==> src/rtl/decode_issue_sched.sv <==
// Fetch-to-decode issue queue with short-forward-branch (SFO) shadow tracking.
// Shadow FSM, counter and cancel pulse exist only when DECODE_SFO_EN is defined.
module decode_issue_sched #(
  parameter int unsigned DEPTH   = 4,
  parameter int unsigned SFO_MAX = 4
) (
  input  logic        clk,
  input  logic        rst,
  input  logic        flush,
  input  logic        fq_valid_i,
  output logic        fq_ready_o,
  input  logic [31:0] fq_instr_i,
  input  logic [31:0] fq_pc_i,
  output logic        dec_valid_o,
  input  logic        dec_ready_i,
  output logic [31:0] dec_instr_o,
  output logic [31:0] dec_pc_o,
  input  logic        is_br_i,
  input  logic        shadowable_i,
  input  logic [12:0] br_off_i,
  output logic        under_shadow_o,
  output logic        sfo_cancel_o
);

  localparam int unsigned IdxW = $clog2(DEPTH);
  localparam int unsigned PtrW = IdxW + 1;

  logic [31:0]     r_instr [DEPTH];
  logic [31:0]     r_pc    [DEPTH];
  logic [PtrW-1:0] r_wptr;
  logic [PtrW-1:0] r_rptr;
  logic            w_full;
  logic            w_empty;
  logic            w_enq;
  logic            w_deq;

  // Extra pointer MSB distinguishes full from empty when the index bits match.
  assign w_empty = (r_wptr == r_rptr);
  assign w_full  = (r_wptr[PtrW-1] != r_rptr[PtrW-1]) &&
                   (r_wptr[IdxW-1:0] == r_rptr[IdxW-1:0]);

  // Flush discards both handshakes of its cycle.
  assign w_enq = fq_valid_i & ~w_full & ~flush;
  assign w_deq = dec_ready_i & ~w_empty & ~flush;

  assign fq_ready_o  = ~w_full;
  assign dec_valid_o = ~w_empty;
  assign dec_instr_o = r_instr[r_rptr[IdxW-1:0]];
  assign dec_pc_o    = r_pc[r_rptr[IdxW-1:0]];

  always_ff @(posedge clk) begin
    if (rst || flush) begin
      r_wptr <= '0;
      r_rptr <= '0;
    end else begin
      if (w_enq) r_wptr <= r_wptr + PtrW'(1);
      if (w_deq) r_rptr <= r_rptr + PtrW'(1);
    end
  end

  always_ff @(posedge clk) begin
    if (w_enq && !rst) begin
      r_instr[r_wptr[IdxW-1:0]] <= fq_instr_i;
      r_pc[r_wptr[IdxW-1:0]]    <= fq_pc_i;
    end
  end

`ifdef DECODE_SFO_EN
  localparam int unsigned CntW   = $clog2(SFO_MAX + 1);
  localparam int          OffMax = 4 * (int'(SFO_MAX) + 1);

  typedef enum logic {StIdle, StShadow} state_e;

  state_e             r_state;
  state_e             w_state_next;
  logic [CntW-1:0]    r_cnt;
  logic [CntW-1:0]    w_cnt_next;
  logic               r_cancel;
  logic               w_cancel_next;
  logic signed [31:0] w_off;
  logic               w_sfo_open;

  assign w_off      = {{19{br_off_i[12]}}, br_off_i};
  assign w_sfo_open = is_br_i && (w_off >= 32'sd8) && (w_off <= OffMax);

  always_ff @(posedge clk) begin
    if (rst) begin
      r_state  <= StIdle;
      r_cnt    <= '0;
      r_cancel <= 1'b0;
    end else begin
      r_state  <= w_state_next;
      r_cnt    <= w_cnt_next;
      r_cancel <= w_cancel_next;
    end
  end

  // Counter holds the number of shadowed instructions still to be issued.
  always_comb begin
    w_state_next  = r_state;
    w_cnt_next    = r_cnt;
    w_cancel_next = 1'b0;
    if (w_deq) begin
      case (r_state)
        StIdle: begin
          if (w_sfo_open) begin
            w_state_next = StShadow;
            w_cnt_next   = CntW'(br_off_i[12:2] - 11'd1);
          end
        end
        StShadow: begin
          if (shadowable_i) begin
            w_cnt_next = r_cnt - CntW'(1);
            if (r_cnt == CntW'(1)) w_state_next = StIdle;
          end else begin
            w_state_next  = StIdle;
            w_cnt_next    = '0;
            w_cancel_next = 1'b1;
          end
        end
        default: begin
          w_state_next = StIdle;
          w_cnt_next   = '0;
        end
      endcase
    end
    if (flush) begin
      w_state_next = StIdle;
      w_cnt_next   = '0;
    end
  end

  assign under_shadow_o = (r_state == StShadow) & ~w_empty;
  assign sfo_cancel_o   = r_cancel;
`else
  logic w_unused_sfo;
  assign w_unused_sfo   = ^{is_br_i, shadowable_i, br_off_i};
  assign under_shadow_o = 1'b0;
  assign sfo_cancel_o   = 1'b0;
`endif

endmodule

==> config.mk <==
export PLATFORM = ihp-sg13g2
export DESIGN_NAME = decode_issue_sched
export DESIGN_NICKNAME = d
export VERILOG_FILES = /design/src/rtl/decode_issue_sched.sv
export SDC_FILE = /design/constraint.sdc
export NUM_CORES = 1
export LEC_CHECK = 0
export BUFFER_PORTS_ARGS = -buffer_cell sg13g2_buf_2
export CORE_ASPECT_RATIO = 0.75
export CORE_UTILIZATION = 60
export CTS_CLUSTER_DIAMETER = 150
export DETAILED_ROUTE_END_ITERATION = 10
export PLACE_DENSITY_LB_ADDON = 0.15
export SLEW_MARGIN = 20
export SYNTH_ARGS = -nofsm -noshare
export SYNTH_HDL_FRONTEND = slang
export SYNTH_SLANG_ARGS = --single-unit
==> constraint.sdc <==
create_clock -name clk -period 3.6 [get_ports clk]
set_input_delay 0.36 -clock clk [delete_from_list [all_inputs] [get_ports clk]]
set_output_delay 0.36 -clock clk [all_outputs]
set_load 0.02 [all_outputs]
Word level (Yosys, flattened, before mapping)
Memory sizes are Yosys's and may differ from the RTL's. A register that Yosys moved wholly into a read port is not among the register bits. Index checks and enable logic that the tools add are counted. Widths: inputs -> output; s select.

Flip-flop bits (word level): 6. Memory bits (writable): 256. Input bits: 84. Output and inout port bits: 68. Word-level logic and storage cells: 26. Memories kept: 2.

Add/sub/neg operators: 2. Equal/unequal tests: 3. Muxes and demuxes: 6. Bitwise gates (word level): 7. Reduce and logical (&&, ||, !) cells: 4.

Memories: r_instr (words 4, bits a word 32, read ports 1, clocked after memory_dff 1, wr ports 1, line 28) `logic [31:0] r_instr [DEPTH];`; r_pc (words 4, bits a word 32, read ports 1, clocked after memory_dff 1, wr ports 1, line 29) `logic [31:0] r_pc [DEPTH];`.

Operators by type and width (count): $mux 2 (4); $add 3x1->3 const B (2); $and 1x1->1 (4); $eq 3x3->1 (1); $not 1->1 (3); $eq 2x2->1 (1); $logic_and 1x1->1 (2); $mux 1 (2); $logic_not 1->1 (1); $logic_or 1x1->1 (1); $ne 1x1->1 (1).

Longest topological paths before layout
Gate-level depths: netlist (run 1).

Depth in word-level cells: 8. Depth in mapped cells: 7. Gate-level depth less buffers: 4.

Least setup slack after synthesis (run 1)
No wires, ideal clock.

Path kind: reg2out. Start: register with a tool-made name. End: output dec_instr_o[10]. Arrival time: 0.970 ns. Required time: 3.240 ns. Setup slack: 2.270 ns. Cell stages (with the launch flop): 4. Buffers on the path: 2. Path through: dfrbpq_1 -> buf_1 -> buf_2 -> mux4_1.

RTL lines: to (decl) (line 16) `output logic [31:0] dec_instr_o,`.

==> impl_metrics.yaml, run 1 <==
floorplanning:
  row_count: 43
  core_area_um2: 35500
  die_x_um: 254
  start_util: 0.606
  die_area_um2: 50500
  die_h_um: 199
  io_pins: 152
  n_tap_cell: 0
final_layout:
  final_util: 0.736
  drive_gt1_frac: 0.164
  final_nets: 1219
  layout_common_cells: "dfrbpq_1, tiehi, mux2_1"
  syn_to_final_growth_pct: 21.3
  fill_cells: 1380
  n_antenna_cell: 0
job:
  max_cap_viol_count: 0
setup_path:
  reg2reg_slack_ns: 1.69
  crit_arrival_ns: 1.83
  r2r_start: "r_wptr[1]"
  critPathLaunchType: "register"
  worstSetupPathType: "register to output pin"
  worstReg2RegEnd: "r_instr[0][30]"
  required_ns: 3.24
  worstRegToRegCells: 7
  path_max_fanout: 8
  end_kind: "output pin"
clock_tree:
  cts_hold_buf: 0
  cts_setup_buffers: 0
  cts.reportedPaths.clkPinSlew_ns: 0.03
  cts_tree: "built"
  cts_buffer_depth: 3
  numCtsBuffers: 42
  clock_sinks: 264
  cts_root_buf: "buf_8"
  clock_latency_ns: 0.30
  cts-resized-gates: 0
  cts_htree_levels: 3
global_route:
  grt_pass1_wl_um: 50600
  antenna_found_initial: 0
  grt_max_degree: 9
  grt_pass1_vias: 7314
  grtUsageTotal: 0.0850
  overflow: 0
power_and_ir_drop:
  seqPwrFrac: 0.575
  clockPowerShare: 0.344
  finalPower_w: 0.00768
  p_leak_nw: 789
  p_sw_frac: 0.158
  internal-power_w: 0.00646
  p_per_area_nw_per_um2: 294
  vdd_drop_max_mv: 4.20
  p_comb_frac: 0.081
  power_switching_w: 0.00122
logic_synthesis:
  syn_area_um2: 21500
  yosysSeqAreaShare: 0.601
  ys_seq_elements: 264
  syn_area_per_cell_um2: 31.5
  synth_cell_types: 25
  synthCells: 684
  ys.warnings.count: 1
route:
  wl_metal3_um: 14400
  wl_per_cell_um: 28.3
  dr_wl_metal4_um: 198
  firstDrtPassIters: 4
  vias: 6402
  drt-vias-per-instance: 5.62
  antenna_left: 0
  drt-initial-drc-count: 209
  wl_metal2_um: 17700
  drc: 0
  wirelength_um: 32200
sta:
  fmax_ghz: 0.456
  tns_ns: 0
  post-route-min-period_ns: 2.19
  period_share: 0.609
  worst_pin_slew_ns: 0.432
  drv_fanout: 0
  slew_headroom: 0.828
  rsz0062_at_grt: "no"
  finalClockSkew_ns: 0.00597
  slew_viol_final: 0
  hold_violations: 0
  setup_violations: 0
placed_design:
  io_buffers: 134
  hpwlAfterDp_um: 24100
  gp_congestion: 0.498
hold_path:
  hold_path_end: "r_instr[2][15]"
  hold_class: "input port to register"
  hold_start: "fq_instr_i[15]"
  holdPathStages: 2
outcome:
  status: "finished, final reports clean"
logic make-up (layout without fill, tap and decap cells):
logic type	count (synthesis)	after routing	share of synthesized area
compound gates	10	10	0.00421
simple gates	30	30	0.0142
buf+inv	52	244	0.0468
other cells	2	266	0.000674
flops	264	264	0.601
xor+xnor	4	4	0.00270
mux	322	322	0.331
critical path, cell delays in order (launching register included):
cell	delay (ns)
dfrbpq_1	0.31
buf_2	0.25
buf_2	0.21
buf_1	0.32
mux4_1	0.33
buf_2	0.11
synthesized netlist by cell type:
master / instances / area (µm²)
dfrbpq_1: 264 / 12900
mux2_1: 258 / 4680
mux4_1: 64 / 2440
buf_2: 14 / 127
buf_1: 12 / 87.1
buf_16: 12 / 544
buf_8: 9 / 212
a21oi_1: 6 / 54.4
or3_1: 6 / 76.2
nor2_1: 5 / 36.3
inv_1: 4 / 21.8
nand2_1: 4 / 29.0
o21ai_1: 4 / 36.3
nand2b_1: 3 / 27.2
nand3_1: 3 / 27.2
xor2_1: 3 / 43.5
nor3_1: 2 / 18.1
nor3_2: 2 / 32.7
or2_1: 2 / 18.1
or4_1: 2 / 29.0
buf_4: 1 / 14.5
nand3b_1: 1 / 12.7
tiehi: 1 / 7.26
tielo: 1 / 7.26
xnor2_1: 1 / 14.5
worst max path at each step:
| stage | endpoint | depth (start not counted) | slack [ns] | startpoint |
|---|---|---|---|---|
| 6_report | dec_instr_o[25] | 5 | 1.41 | register |
| 5_1_grt | dec_instr_o[25] | 5 | 1.28 | register |
| 4_1_cts | dec_instr_o[25] | 5 | 1.36 | register |
| 3_5_place_dp | r_instr[3][19] | 8 | 1.66 | flush |
| 3_3_place_gp | r_instr[3][19] | 8 | 1.68 | flush |
| 2_1_floorplan | dec_instr_o[10] | 3 | 2.27 | register |
area by class of cell:
cell class | count | area, µm² | share of cell area
flip-flops and latches | 264 | 12900 | 0.495
multi-input cells | 366 | 7580 | 0.290
clock buffers | 49 | 2030 | 0.0776
tie cells | 266 | 1930 | 0.0739
repair buffers | 191 | 1630 | 0.0625
inverters | 4 | 21.8 | 0.000834
sequential cells by signal (all words and copies together), names as in the netlist, named ones only:
signal	flops
r_pc	128
r_wptr	3
r_instr	128
r_rptr	3
per-layer routing:
metal / global-route usage / share of wire
Metal2: 0.208 / 0.55
Metal3: 0.140 / 0.45
Metal4: 0.000263 / 0.0061
Metal5: 0 / 0
power by group through the flow:
| stage | clock network, W | registers, W | logic [W] |
|---|---|---|---|
| 3_3_place_gp | 0 | 0.00444 | 0.000617 |
| 5_1_grt | 0.00276 | 0.00443 | 0.000679 |
| 6_report | 0.00264 | 0.00441 | 0.000625 |
| 4_1_cts | 0.00267 | 0.00441 | 0.000632 |
| 2_1_floorplan | 0 | 0.00441 | 0.000432 |
| 3_5_place_dp | 0 | 0.00444 | 0.000625 |
per-stage QoR:
| stage | hold slack [ns] | setup WS [ns] | instances | instance area, µm² |
|---|---|---|---|---|
| global route | 0.243 | 1.28 | 1140 | 26100 |
| finish | 0.277 | 1.41 | 1140 | 26100 |
| CTS | 0.251 | 1.36 | 1140 | 26100 |
| floorplan | 0.299 | 2.27 | 948 | 23400 |
| detailed placement | 0.309 | 1.66 | 1091 | 24100 |
| global placement | 0.308 | 1.68 | 1091 | 24100 |
(Power assumes the default switching activity.)
==> run 2: changes to the inputs <==
Settings changed: CORE_UTILIZATION 60 to 52.
Clock period 3.6 ns to 1.9 ns, I/O delays scaled along.
==> run 2 against run 1 <==
Against the previous run: die area is 13% higher; final cell count up 0.79%; clock skew grew 0.00079 ns; cell area is 0.69% higher; flip-flop and latch count stayed put; routed wire length grew 1.4%; global-route usage shrank 0.96 points; combinational power increased by 89%; critical path type unchanged; critical endpoint is now dec_instr_o[9].
==> impl_metrics.yaml, run 2 (synthesized netlist as in run 1, its figures left out) <==
sta:
  drv_fanout: 0
  hold_violations: 0
  tns_ns: 0
  worst_pin_slew_ns: 0.283
  finalClockSkew_ns: 0.00676
  period_share: 0.860
  slew_headroom: 0.887
  post-route-min-period_ns: 1.63
  slew_viol_final: 0
  fmax_ghz: 0.612
  worst_hold_slack_ns: 0.102
  setup_violations: 0
  rsz0062_at_grt: "no"
final_layout:
  n_antenna_cell: 0
  drive_gt1_frac: 0.188
  syn_to_final_growth_pct: 22.2
  layout_common_cells: "dfrbpq_1, tiehi, mux2_1"
  final_nets: 1228
  fill_cells: 1809
  multi_input_area_um2: 7580
  seqCellArea_um2: 12900
clock_tree:
  cts-resized-gates: 0
  cts_buffer_depth: 3
  cts_htree_levels: 3
  cts_root_buf: "buf_8"
  cts_setup_buffers: 0
  cts_hold_buf: 0
  clock_latency_ns: 0.30
  cts_tree: "built"
  cts.reportedPaths.clkPinSlew_ns: 0.03
  numCtsBuffers: 42
  clock_sinks: 264
power_and_ir_drop:
  vdd_drop_max_mv: 7.62
  finalPower_w: 0.0146
  p_per_area_nw_per_um2: 554
  p_leak_nw: 1100
placed_design:
  gp_congestion: 0.485
  hpwlAfterDp_um: 25000
  io_buffers: 134
hold_path:
  hold_class: "input port to register"
global_route:
  grt_pass1_wl_um: 50500
  overflow: 0
  antenna_found_initial: 0
  grt_pass1_vias: 7195
  grtUsageTotal: 0.0754
  grt_max_degree: 9
setup_path:
  required_ns: 1.71
  crit_arrival_ns: 1.44
  worstSetupPathType: "register to output pin"
  path_max_fanout: 8
  critPathLaunchType: "register"
  end_kind: "output pin"
route:
  wl_metal3_um: 15200
  firstDrtPassIters: 4
  drt-vias-per-instance: 5.41
  vias: 6220
  antenna_left: 0
  drt-initial-drc-count: 173
  drc: 0
  wl_metal2_um: 17500
  wirelength_um: 32700
  dr_wl_metal4_um: 65
  wl_per_cell_um: 28.5
floorplanning:
  die_x_um: 270
  start_util: 0.529
  die_h_um: 211
  die_area_um2: 57000
  row_count: 46
  core_area_um2: 40700
  io_pins: 152
  n_tap_cell: 0
job:
  max_cap_viol_count: 0
outcome:
  status: "finished, final reports clean"
[run 2: cell types whose count changed in the layout (fill, tap and decap cells not counted)]
| cell | change |
|---|---|
| buf_8 | +1 |
| buf_1 | -20 |
| buf_2 | +19 |
| buf_4 | +9 |
[run 2: area by class of cell]
cell class                 instances  share of cell area
clock buffer                      49              0.0771
inverter                           4            0.000828
multi-input combinational        366               0.288
sequential                       264               0.492
tie                              266              0.0734
timing repair buffer             200              0.0690
[run 2: final timing paths]
kind,startpoint,end,slack (ns),depth (start not counted)
setup / recovery,register,dec_instr_o[9],0.27,4
hold / removal,fq_pc_i[3],r_pc[1][3],0.10,2
setup reg to reg,r_wptr[1],r_instr[0][31],0.32,6
hold reg to reg,r_instr[3][12],r_instr[3][12],0.31,1
[run 2: routing by layer]
metal	vias to the layer above	GRT usage	share of wire
Metal5	-	0	0
Metal4	0	0	0.0020
Metal3	12	0.130	0.46
Metal2	2722	0.176	0.53
Metal1	3486	-	-
[run 2: per-stage QoR]
stage                     instances  utilization  area, µm²  setup slack [ns]
final                          1149        0.646      26300             0.266
after global routing           1149        0.646      26300             0.107
after detailed placement       1100        0.596      24300             0.316
after CTS                      1149        0.646      26300             0.163
after floorplan                 948            -      23400             0.682
after global placement         1100        0.596      24300             0.329
[run 2: report_power, final]
group / switching, W / internal (W)
Sequential: 0.000166 / 0.00819
Clock: 0.00164 / 0.00339
Combinational: 0.000514 / 0.000664
[run 2: critical path, stage by stage, from the launching register on]
cell	delay, ns
dfrbpq_1	0.34
buf_8	0.17
buf_2	0.22
mux4_1	0.29
buf_2	0.11
==> run 3: changes to the inputs <==
Settings changed: BUFFER_PORTS_ARGS -buffer_cell sg13g2_buf_2 to unset, CORE_UTILIZATION 52 to 56, DONT_BUFFER_PORTS set to 1.
Clock period 1.9 ns to 1.3 ns, I/O delays scaled along.
==> run 3 against run 2 <==
Against the previous run: register-to-register slack got worse by 0.29 ns; routed wire length rose by 8.3%; first-iteration DRC count rose by 29%; combinational power rose by 32%; cell area rose by 1.5%; worst setup slack got worse by 0.23 ns; largest cell class unchanged; highest routed layer unchanged.
==> impl_metrics.yaml, run 3 (synthesized netlist as in run 1, its figures left out) <==
setup_path:
  crit_family: "buffers and inverters"
  worstRegToRegCells: 7
  required_ns: 1.48
  worstSetupPathType: "register to register"
  reg2reg_slack_ns: 0.03
  cp_slowest_cell: "or3_2"
  max_stage_delay_ns: 0.23
  crit_chain: "xor2_1 -> buf_2 -> nor3_2 -> or3_2 -> buf_8 -> buf_2 -> mux2_1"
  crit_arrival_ns: 1.44
  r2r_start: "r_wptr[1]"
  end_kind: "register"
  critPathBufInv: 3
  path_max_fanout: 6
  worstReg2RegEnd: "r_pc[1][14]"
  path_common_cell: "buf_2"
  critPathLaunchType: "register"
final_layout:
  n_antenna_cell: 0
  drive_gt1_frac: 0.114
  final_nets: 1178
  syn_to_final_growth_pct: 24.0
  layout_common_cells: "tiehi, dfrbpq_1, mux2_1"
  finish.instance_area_um2: 26700
  final_common_cell: "tiehi"
  stdcell_count: 1099
placed_design:
  place_area_um2: 23400
  dp_cells: 977
  io_buffers: 0
  hpwlAfterDp_um: 26800
  gp_congestion: 0.512
floorplanning:
  die_area_um2: 53500
  n_tap_cell: 0
  row_count: 44
  die_x_um: 261
  core_area_um2: 37600
  die_h_um: 205
  io_pins: 152
  start_util: 0.573
clock_tree:
  clock_sinks: 264
  cts.reportedPaths.clkPinSlew_ns: 0.03
  cts_htree_levels: 3
  cts_tree: "built"
  cts_root_buf: "buf_8"
  numCtsBuffers: 42
  cts_buffer_depth: 3
  clock_latency_ns: 0.30
route:
  antenna_left: 0
  firstDrtPassIters: 4
  drt-initial-drc-count: 224
  drc: 0
  wirelength_um: 35400
  vias: 6406
  wl_per_cell_um: 32.2
  drt-vias-per-instance: 5.83
global_route:
  grt_pass1_wl_um: 54400
  overflow: 0
  antenna_found_initial: 0
  grtUsageTotal: 0.0868
  grt_pass1_vias: 7273
  grt_max_degree: 9
hold_path:
  hold_class: "input port to register"
  holdPathStages: 3
  hold_path_end: "r_rptr[2]"
  hold_start: "dec_ready_i"
power_and_ir_drop:
  vdd_drop_max_mv: 10.6
  p_per_area_nw_per_um2: 792
  p_leak_nw: 924
  finalPower_w: 0.0212
sta:
  drv_fanout: 0
  fmax_ghz: 0.789
  worst_pin_slew_ns: 0.230
  period_share: 0.975
  worst_hold_slack_ns: 0.0555
  tns_ns: 0
  post-route-min-period_ns: 1.27
  hold_violations: 0
  slew_headroom: 0.908
  setup_violations: 0
  slew_viol_final: 0
  finalClockSkew_ns: 0.00622
  rsz0062_at_grt: "yes"
job:
  max_cap_viol_count: 0
outcome:
  status: "finished, final reports clean"
-- run 3: area by class of cell --
class / instances / area (µm²)
Tie cell: 266 / 1930
Inverter: 4 / 23.6
Sequential cell: 264 / 12900
Fill cell: 1408 / 10900
Clock buffer: 49 / 2030
Multi-Input combinational cell: 366 / 7590
Timing Repair Buffer: 150 / 2190
-- run 3: how the worst max path moves through the flow --
stage / from / endpoint / slack, ns / cells after the start
after floorplan: r_wptr[1] / r_instr[0][0] / 0.08 / 7
after global placement: r_rptr[1] / r_pc[0][20] / 0.002 / 6
after detailed placement: r_wptr[1] / r_instr[0][7] / -0.02 / 6
after CTS: register / dec_pc_o[11] / 0.002 / 3
after global routing: register / dec_pc_o[11] / -0.04 / 3
final: r_wptr[1] / r_pc[1][14] / 0.03 / 7
-- run 3: what timing repair did --
| item | in CTS | in global routing |
|---|---|---|
| endpoints found under the hold margin | 258 | 0 |
| hold buffers | 65 | 0 |
| pin swaps | 0 | 4 |
| setup buffers | 1 | 7 |
| gates resized for setup | 16 | 18 |
| setup endpoints to repair | 89 | 221 |
-- run 3: report_power, final --
| group | internal (W) | switching, W |
|---|---|---|
| Combinational | 0.000834 | 0.000731 |
| Clock | 0.00496 | 0.00240 |
| Sequential | 0.0120 | 0.000259 |
-- run 3: worst reg2reg max path, stage delays in order, from the launching register on --
cell and delay (ns):
dfrbpq_1 0.20, xor2_1 0.16, buf_2 0.13, nor3_2 0.04, or3_2 0.23, buf_8 0.11, buf_2 0.12, mux2_1 0.15
-- run 3: stage by stage --
stage / worst slack [ns] / util
CTS: 0.00233 / 0.706
detailed placement: -0.0222 / 0.622
finish: 0.0324 / 0.710
global route: -0.0446 / 0.710
global placement: 0.00225 / 0.622
floorplan: 0.0824 / -
-- run 3: layer usage --
metal / up-vias / routed length, µm / global-route usage
Metal5: - / 0 / 0
Metal4: 0 / 378 / 0
Metal3: 62 / 15100 / 0.133
Metal2: 2954 / 19900 / 0.224
Metal1: 3390 / - / -
